[src/rtl/fetch_unit_pkg.sv]
// Shared constants and types for the instruction-fetch stage.
// Address-map defaults, special encodings and the fetch FSM state type.
package fetch_unit_pkg;

  localparam logic [31:0] RESET_PC_DEF     = 32'h0040_0000;
  localparam logic [31:0] TEXT_LO_DEF      = 32'h0040_0000;
  localparam logic [31:0] TEXT_HI_DEF      = 32'h0040_0400;
  localparam logic [31:0] SYSCALL_INST_DEF = 32'h0000_000C;
  localparam logic [31:0] NOP_INST         = 32'h0000_0000;

  typedef enum logic [1:0] {
    ST_RUN   = 2'd0,
    ST_HALT  = 2'd1,
    ST_FAULT = 2'd2
  } fetch_state_e;

  // Word-aligned and inside [lo, hi], unsigned.
  function automatic logic pc_legal(input logic [31:0] pc,
                                    input logic [31:0] lo,
                                    input logic [31:0] hi);
    return (pc[1:0] == 2'b00) && (pc >= lo) && (pc <= hi);
  endfunction

endpackage

[src/rtl/fetch_unit_if_id_reg.sv]
// IF/ID pipeline register: valid/ready output side with a flush input.
// Priority is flush, then load, then drain on id_ready; otherwise hold.
module fetch_unit_if_id_reg
  import fetch_unit_pkg::*;
(
  input  logic        clk,
  input  logic        rst_n,
  input  logic        load,
  input  logic        flush,
  input  logic        id_ready,
  input  logic [31:0] in_inst,
  input  logic [31:0] in_pc,
  output logic        id_valid,
  output logic [31:0] id_inst,
  output logic [31:0] id_pc,
  output logic [31:0] id_pc_plus4
);

  // Handshake: an entry is consumed on a cycle where id_valid && id_ready.
  always_ff @(posedge clk or negedge rst_n) begin
    if (!rst_n) begin
      id_valid    <= 1'b0;
      id_inst     <= NOP_INST;
      id_pc       <= 32'h0;
      id_pc_plus4 <= 32'h0;
    end else if (flush) begin
      id_valid <= 1'b0;
    end else if (load) begin
      id_valid    <= 1'b1;
      id_inst     <= in_inst;
      id_pc       <= in_pc;
      id_pc_plus4 <= in_pc + 32'd4;
    end else if (id_ready) begin
      id_valid <= 1'b0;
    end
  end

endmodule

[src/rtl/fetch_unit.sv]
// Instruction-fetch stage: owns the PC, fetches one word per cycle from a
// zero-latency memory and hands it to decode; handles redirect, halt, fault.
module fetch_unit
  import fetch_unit_pkg::*;
#(
  parameter logic [31:0] RESET_PC     = RESET_PC_DEF,
  parameter logic [31:0] TEXT_LO      = TEXT_LO_DEF,
  parameter logic [31:0] TEXT_HI      = TEXT_HI_DEF,
  parameter logic [31:0] SYSCALL_INST = SYSCALL_INST_DEF
) (
  input  logic        clk,
  input  logic        rst_n,
  output logic [31:0] imem_addr,
  input  logic [31:0] imem_inst,
  input  logic        redirect_valid,
  input  logic [31:0] redirect_target,
  output logic        id_valid,
  input  logic        id_ready,
  output logic [31:0] id_inst,
  output logic [31:0] id_pc,
  output logic [31:0] id_pc_plus4,
  output logic        halted,
  output logic        fault
);

  fetch_state_e state, state_next;
  logic [31:0]  pc, pc_next;
  logic         pc_ok;
  logic         load;
  logic         flush;

  assign imem_addr = pc;
  assign pc_ok     = pc_legal(pc, TEXT_LO, TEXT_HI);

  always_ff @(posedge clk or negedge rst_n) begin
    if (!rst_n) begin
      state <= ST_RUN;
      pc    <= RESET_PC;
    end else begin
      state <= state_next;
      pc    <= pc_next;
    end
  end

  // A bad redirect target is not trapped here; it becomes the PC and the
  // legality check on the following cycle moves the FSM to FAULT.
  always_comb begin
    state_next = state;
    pc_next    = pc;
    load       = 1'b0;
    flush      = 1'b0;
    case (state)
      ST_RUN: begin
        if (redirect_valid) begin
          pc_next = redirect_target;
          flush   = 1'b1;
        end else if (!pc_ok) begin
          state_next = ST_FAULT;
        end else if (!id_valid || id_ready) begin
          load    = 1'b1;
          pc_next = pc + 32'd4;
          if (imem_inst == SYSCALL_INST) state_next = ST_HALT;
        end
      end
      ST_HALT: begin
        if (redirect_valid) begin
          pc_next    = redirect_target;
          flush      = 1'b1;
          state_next = ST_RUN;
        end
      end
      ST_FAULT: begin
        state_next = ST_FAULT;
      end
      default: begin
        state_next = ST_RUN;
      end
    endcase
  end

  fetch_unit_if_id_reg u_if_id (
    .clk         (clk),
    .rst_n       (rst_n),
    .load        (load),
    .flush       (flush),
    .id_ready    (id_ready),
    .in_inst     (imem_inst),
    .in_pc       (pc),
    .id_valid    (id_valid),
    .id_inst     (id_inst),
    .id_pc       (id_pc),
    .id_pc_plus4 (id_pc_plus4)
  );

  assign halted = (state == ST_HALT) && !id_valid;
  assign fault  = (state == ST_FAULT);

endmodule
[config.mk]
export PLATFORM = asap7
export DESIGN_NAME = fetch_unit
export DESIGN_NICKNAME = d
export VERILOG_FILES = /design/src/rtl/fetch_unit_pkg.sv /design/src/rtl/fetch_unit_if_id_reg.sv /design/src/rtl/fetch_unit.sv
export SDC_FILE = /design/constraint.sdc
export NUM_CORES = 1
export LEC_CHECK = 0
export BUFFER_PORTS_ARGS = -buffer_cell BUFx4_ASAP7_75t_R
export CAP_MARGIN = 30
export CELL_PAD_IN_SITES_DETAIL_PLACEMENT = 1
export CELL_PAD_IN_SITES_GLOBAL_PLACEMENT = 2
export CORE_MARGIN = 0.75
export CORE_UTILIZATION = 35
export CORNER = BC
export DETAILED_ROUTE_END_ITERATION = 6
export PLACE_DENSITY = 0.79
export SETUP_SLACK_MARGIN = 20.0
export SKIP_CTS_REPAIR_TIMING = 1
export SLEW_MARGIN = 5
export SYNTH_ARGS = -nofsm -noshare
export SYNTH_HDL_FRONTEND = slang
export SYNTH_SLANG_ARGS = --single-unit
[constraint.sdc]
# times in ps, capacitances in fF
create_clock -name clk -period 260 [get_ports clk]
set_clock_uncertainty 10 [all_clocks]
set_input_delay 39 -clock clk [delete_from_list [all_inputs] [get_ports clk]]
set_output_delay 39 -clock clk [all_outputs]
set_load 10 [all_outputs]
==> results.toml, run 1 <==
[synthesis]
yosys_register_bits = 129
synth-simple-area-share = 0.147
syn-mean-instance-area_um2 = 0.146
synthXorXnorAreaFrac = 0.0104
netlist_area_um2 = 92.6
synth_cell_types = 33
ys_top_cells_by_area = "DFFASRHQNx1 (53%), AO21x1 (6.7%), INVx1 (6.3%)"
yosys.area_share.adder = 0
yosysTopAreaCellShare = 0.528
ys_seq_area_frac = 0.528
syn_inst = 633
synth_compound_area_frac = 0.202
yosysWarnings = 1
yosysTopAreaCell = "DFFASRHQNx1"
synth_comb_area_leader = "compound AO/OA/AOI/OAI gates"

[cells_and_area]
area_growth_pct = 45.7
finalNonFillerCells = 1219
antenna_cells = 0
final_nets = 1154
drive_gt1_frac = 0.462
final_util = 0.513

[pwr]
sw_frac_of_total = 0.360
clock_power_share = 0.422
power_density_mw_per_mm2 = 14300
p_int_mw = 1.23
peakVddDrop_mv = 5.18
p_switching_mw = 0.695
power_leakage_nw = 77.2
seq_power_share = 0.292
power.total_mw = 1.93
combPwrFrac = 0.286

[timing]
period_share = 0.913
finalSetupTns_ps = 0
tightestPinTransition_ps = 131
timing.final.setup_violations = 0
max_freq_mhz = 4210
period_needed_ps = 237
hold_viol = 0
drv_slew = 0
slew_headroom = 0.590
rsz0062_at_grt = "yes"

[detailed_routing]
antenna_left = 0
wl_per_cell_um = 2.05
via_per_inst = 6.26
drt_wl_total_um = 2500
drtIter0Drc = 159
drc_errors = 0
vias = 7633
drtPass1Iterations = 4

[worst_setup_path]
r2r-start = "imem_addr[6]"
crit_path_end_kind = "flip-flop"
cp.arrival_ps = 274
path_max_fanout = 4
worst_setup_path_start_kind = "flip-flop"
required_ps = 296
worstSetupPathType = "flip-flop to flip-flop"
startpoint = "imem_addr[6]"

[placed_design]
dp.cells = 1072
dpl.hpwl_um = 1740
place.gp.congestion = 0.541
portBuffers = 198

[run]
cap_violations = 0

[global_routing]
grt_pass1_wl_um = 3660
grtUsageTotal = 0.0909
grt_max_degree = 60
grt_pass1_vias = 6613
grt-ovfl-total = 0

[cts]
cts.sink_count = 129
cts_tree = "built"
insertion_delay_ps = 63
cts-buffers-inserted = 17
clk_pin_slew_ps = 13
cts-root-buf = "BUFx4"
ctsHtreeMaxLevel = 4
clk_path_buf_depth = 2

[status]
status = "completed"

[worst_hold_path]
hold_path_class = "input pin to flip-flop"
min_from = "redirect_target[19]"

[floorplanning]
core_area_um2 = 263
ios = 199
rows = 60
start_util = 0.352
die_h_um = 17.8
die_x_um = 17.8
die-area_um2 = 316
==> power groups by stage <==
| stage | combinational, mW | clock (mW) | sequential (mW) |
|---|---|---|---|
| 6_report | 0.553 | 0.814 | 0.563 |
| 5_1_grt | 0.573 | 0.846 | 0.565 |
| 4_1_cts | 0.511 | 0.823 | 0.565 |
| 3_5_place_dp | 0.510 | 0 | 0.575 |
| 3_3_place_gp | 0.510 | 0 | 0.575 |
| 2_1_floorplan | 0.321 | 0 | 0.579 |
==> Yosys cell counts, drive strengths merged <==
cell	instances
AND5	7
AO22	9
AND3	14
AOI21	9
OAI22	6
OA211	1
OA21	55
OAI21	8
TIEHI	1
BUF	43
OR2	6
AO31	1
XNOR2	5
AND4	12
DFFASRHQN	129
NOR2	10
OA22	4
NAND2	10
OR4	11
NOR3	1
XOR2	1
AOI22	10
AND2	50
OR3	13
AO21	71
INV	133
OR5	9
AO32	4
==> critical path, cell delays in order (launching register included) <==
cell and delay, ps:
DFFASRHQNx1 48, BUFx3 21, OR5x1 41, OR3x1 33, OR4x1 35, OAI22x1 12
AO22x1 18
==> path summary, 6_finish.rpt <==
path	slack (ps)	cells past startpoint	end
min in group asynchronous	7	3	u_if_id.id_pc[7]
min	7	4	imem_addr[19]
max	23	6	imem_addr[31]
min reg2reg	31	1	u_if_id.id_pc_plus4[7]
max in group asynchronous	154	4	u_if_id.id_inst[1]
max reg2reg	23	6	imem_addr[31]
==> cell usage in the layout (no fill, tap or decap), types with 6 or more instances in the layout <==
cell type    netlist  final
BUFx4              0    199
INVx1            133    132
DFFASRHQNx1      129    129
TIEHIx1            1    129
BUFx2             29    109
AO21x1            71     71
OA21x2            55     55
AND2x2            50     50
BUFx3              3     34
BUFx10             0     16
AND3x1            14     14
OR3x1             13     13
AND4x1            12     11
OR4x1             11     11
NOR2x1            10     10
AOI22x1           10     10
NAND2x1            9      9
OR5x1              9      9
AO22x1             9      9
AOI21x1            9      9
OAI21x1            8      8
OR2x2              6      6
AND5x1             6      6
OAI22x1            6      6
==> cell type report <==
class	instances	area, um2
Tap cell	120	3.50
Fill cell	1842	128
Inverter	133	5.83
Sequential cell	129	48.9
Clock buffer	22	4.26
Multi-Input combinational cell	327	33.3
Clock inverter	10	0.889
Tie cell	129	5.64
Timing Repair Buffer	349	32.7
==> state kept, by name (all words and copies together) (netlist names) <==
register,cells
u_if_id.id_pc,30
state,2
imem_addr,32
u_if_id.id_valid,1
u_if_id.id_pc_plus4,32
u_if_id.id_inst,32
==> layer usage <==
metal  vias up  global-route usage  routed length [um]
M1        2849                   -                   -
M2        4248               0.224                1040
M3         431               0.170                1180
M4         105              0.0316                 213
M5           0              0.0247                  65
M6           0                   0                   0
M7           -                   0                   0
==> kinds of logic (layout without fill, tap and decap cells) <==
| logic type | count (synthesis) | after routing |
|---|---|---|
| xor+xnor | 6 | 6 |
| buf+inv | 176 | 514 |
| flops | 129 | 129 |
| simple gates | 143 | 143 |
| compound gates | 178 | 178 |
| other cells | 1 | 129 |
==> through the flow <==
stage	instance area [um2]	hold slack, ps	setup slack (ps)
after global routing	135	3.88	19.2
after CTS	126	-18.9	18.7
after global placement	121	29.3	22.6
after detailed placement	121	29.9	22.4
after floorplan	98.2	3.21	29.9
final	135	6.62	22.5
Note: power is estimated with default switching activity, not from simulation.
==> inputs of run 2 (changes only) <==
ABC_AREA = 1   (was unset)
PLACE_DENSITY = 0.78   (was 0.79)
==> results.toml, run 2 <==
[placed_design]
post-place-ws_ps = 17.5
place_area_um2 = 132
dpl.hpwl_um = 1830
dp.cells = 1195
place.gp.congestion = 0.545
portBuffers = 198

[timing]
rsz0062_at_grt = "yes"
worst_slack_ps = 18.6
hold_viol = 2
timing.final.setup_violations = 0
finalSetupTns_ps = 0
hold_slack_ps = -2.14
max_freq_mhz = 4140
drv_slew = 0
period_share = 0.929
tightestPinTransition_ps = 150
period_needed_ps = 241
slew_headroom = 0.530

[synthesis]
netlist_area_um2 = 104
synth_commonest_cells = "INVx1 (143), DFFASRHQNx1 (129), NOR2x1 (112)"
synth_cell_types = 27
yosysTopAreaCell = "DFFASRHQNx1"
syn-mean-instance-area_um2 = 0.140
ys_seq_area_frac = 0.471
syn_inst = 743
yosysMostFrequentCell = "INVx1"
ys.flop_type = "DFFASRHQNx1"
yosys_register_bits = 129
yosysWarnings = 1
ys_async_sr_fraction = 1.00
ys_top_cells_by_area = "DFFASRHQNx1 (47%), AOI21x1 (9.9%), NOR2x1 (9.4%)"
yosysTopAreaCellShare = 0.471

[floorplanning]
core_area_um2 = 292
die_x_um = 18.7
die_h_um = 18.7
start_util = 0.355
rows = 63
die-area_um2 = 351
ios = 199

[global_routing]
grt_pass1_vias = 7005
grtUsageTotal = 0.0840
grt-ovfl-total = 0
grt_pass1_wl_um = 3630
grt_max_degree = 64

[worst_setup_path]
path_max_fanout = 20
required_ps = 299
cp.arrival_ps = 280
crit_path_end_kind = "flip-flop"
r2r_slack_ps = 19
worst_setup_path_start_kind = "flip-flop"
worstSetupPathType = "flip-flop to flip-flop"

[cells_and_area]
finalNonFillerCells = 1343
antenna_cells = 0
area_growth_pct = 42.1
layout_common_cells = "BUFx4 (200), INVx1 (143), DFFASRHQNx1 (129), TIEHIx1 (129)"
final_common_cell = "BUFx4"
final_util = 0.505
stdcell_area_um2 = 148
final_nets = 1272
drive_gt1_frac = 0.403

[detailed_routing]
antenna_left = 0
drtIter0Drc = 83
via_per_inst = 5.76
vias = 7739
drt_wl_total_um = 2490
wl_per_cell_um = 1.86
drc_errors = 0
drtPass1Iterations = 4

[worst_hold_path]
hold_path_class = "input pin to flip-flop"

[pwr]
combPwrFrac = 0.443
p_int_mw = 1.57
power.total_mw = 2.75
p_switching_mw = 1.18
clock_power_share = 0.280
seq_power_share = 0.276
sw_frac_of_total = 0.429
peakVddDrop_mv = 6.78
power_density_mw_per_mm2 = 18700
power_leakage_nw = 91.8

[cts]
ctsHtreeMaxLevel = 4
clk_path_buf_depth = 2
cts.sink_count = 129
cts_tree = "built"
cts-buffers-inserted = 17
clk_pin_slew_ps = 15
cts-root-buf = "BUFx4"
insertion_delay_ps = 68

[status]
violations = "negative hold slack"
status = "finished with violations"

[run]
cap_violations = 0
==> run 2: worst paths after layout <==
| check | from | cells after the start | end |
|---|---|---|---|
| worst max-delay path | imem_addr[22] | 12 | u_if_id.id_inst[21] |
| worst min-delay path | redirect_target[29] | 4 | imem_addr[29] |
| worst max register to register | imem_addr[22] | 12 | u_if_id.id_inst[21] |
| worst min register to register | u_if_id.id_pc[22] | 1 | u_if_id.id_pc[22] |
| max in group asynchronous | rst_n | 4 | u_if_id.id_pc_plus4[2] |
| min in group asynchronous | rst_n | 3 | u_if_id.id_pc[19] |
==> run 2: area by class of cell <==
class	instances	area, um2
well taps	126	3.67
flip-flops and latches	129	48.9
repair buffers	349	33.1
clock buffers	19	3.62
clock inverters	13	1.63
fillers	2058	145
tie cells	129	5.64
multi-input cells	432	44.5
inverters	146	6.44
==> run 2: logic make-up (layout without fill, tap and decap cells) <==
logic type	count (synthesis)	count (layout)	synth area share
other	1	129	0.000421
AND/OR/NAND/NOR	282	282	0.254
XOR/XNOR	15	15	0.0232
buffers and inverters	181	527	0.104
AO/OA/AOI/OAI	135	135	0.148
flip-flops	129	129	0.471
==> run 2: per-layer routing <==
metal | vias up | wire [um] | part of all wire | GRT usage
M3 | 352 | 1230 | 0.49 | 0.166
M1 | 3028 | - | - | -
M2 | 4247 | 987 | 0.40 | 0.195
M6 | 0 | 0 | 0 | 0
M4 | 110 | 189 | 0.076 | 0.0242
M7 | - | 0 | 0 | 0
M5 | 2 | 86 | 0.035 | 0.0271
==> run 2: power groups by stage <==
stage / registers [mW] / clock network, mW / logic [mW]
2_1_floorplan: 0.796 / 0 / 0.848
3_3_place_gp: 0.777 / 0 / 1.17
3_5_place_dp: 0.777 / 0 / 1.17
4_1_cts: 0.765 / 0.783 / 1.18
5_1_grt: 0.766 / 0.813 / 1.27
6_report: 0.761 / 0.772 / 1.22
==> run 2: critical path: stages (launching register included) <==
cell	delay, ps
DFFASRHQNx1	52
INVx3	10
NAND2x1	10
NOR2x1	10
NAND2x1	13
NOR2x2	13
NAND3x2	15
INVx2	9
NAND2x2	12
BUFx6f	17
BUFx10	24
NOR2x1	11
AOI21x1	10
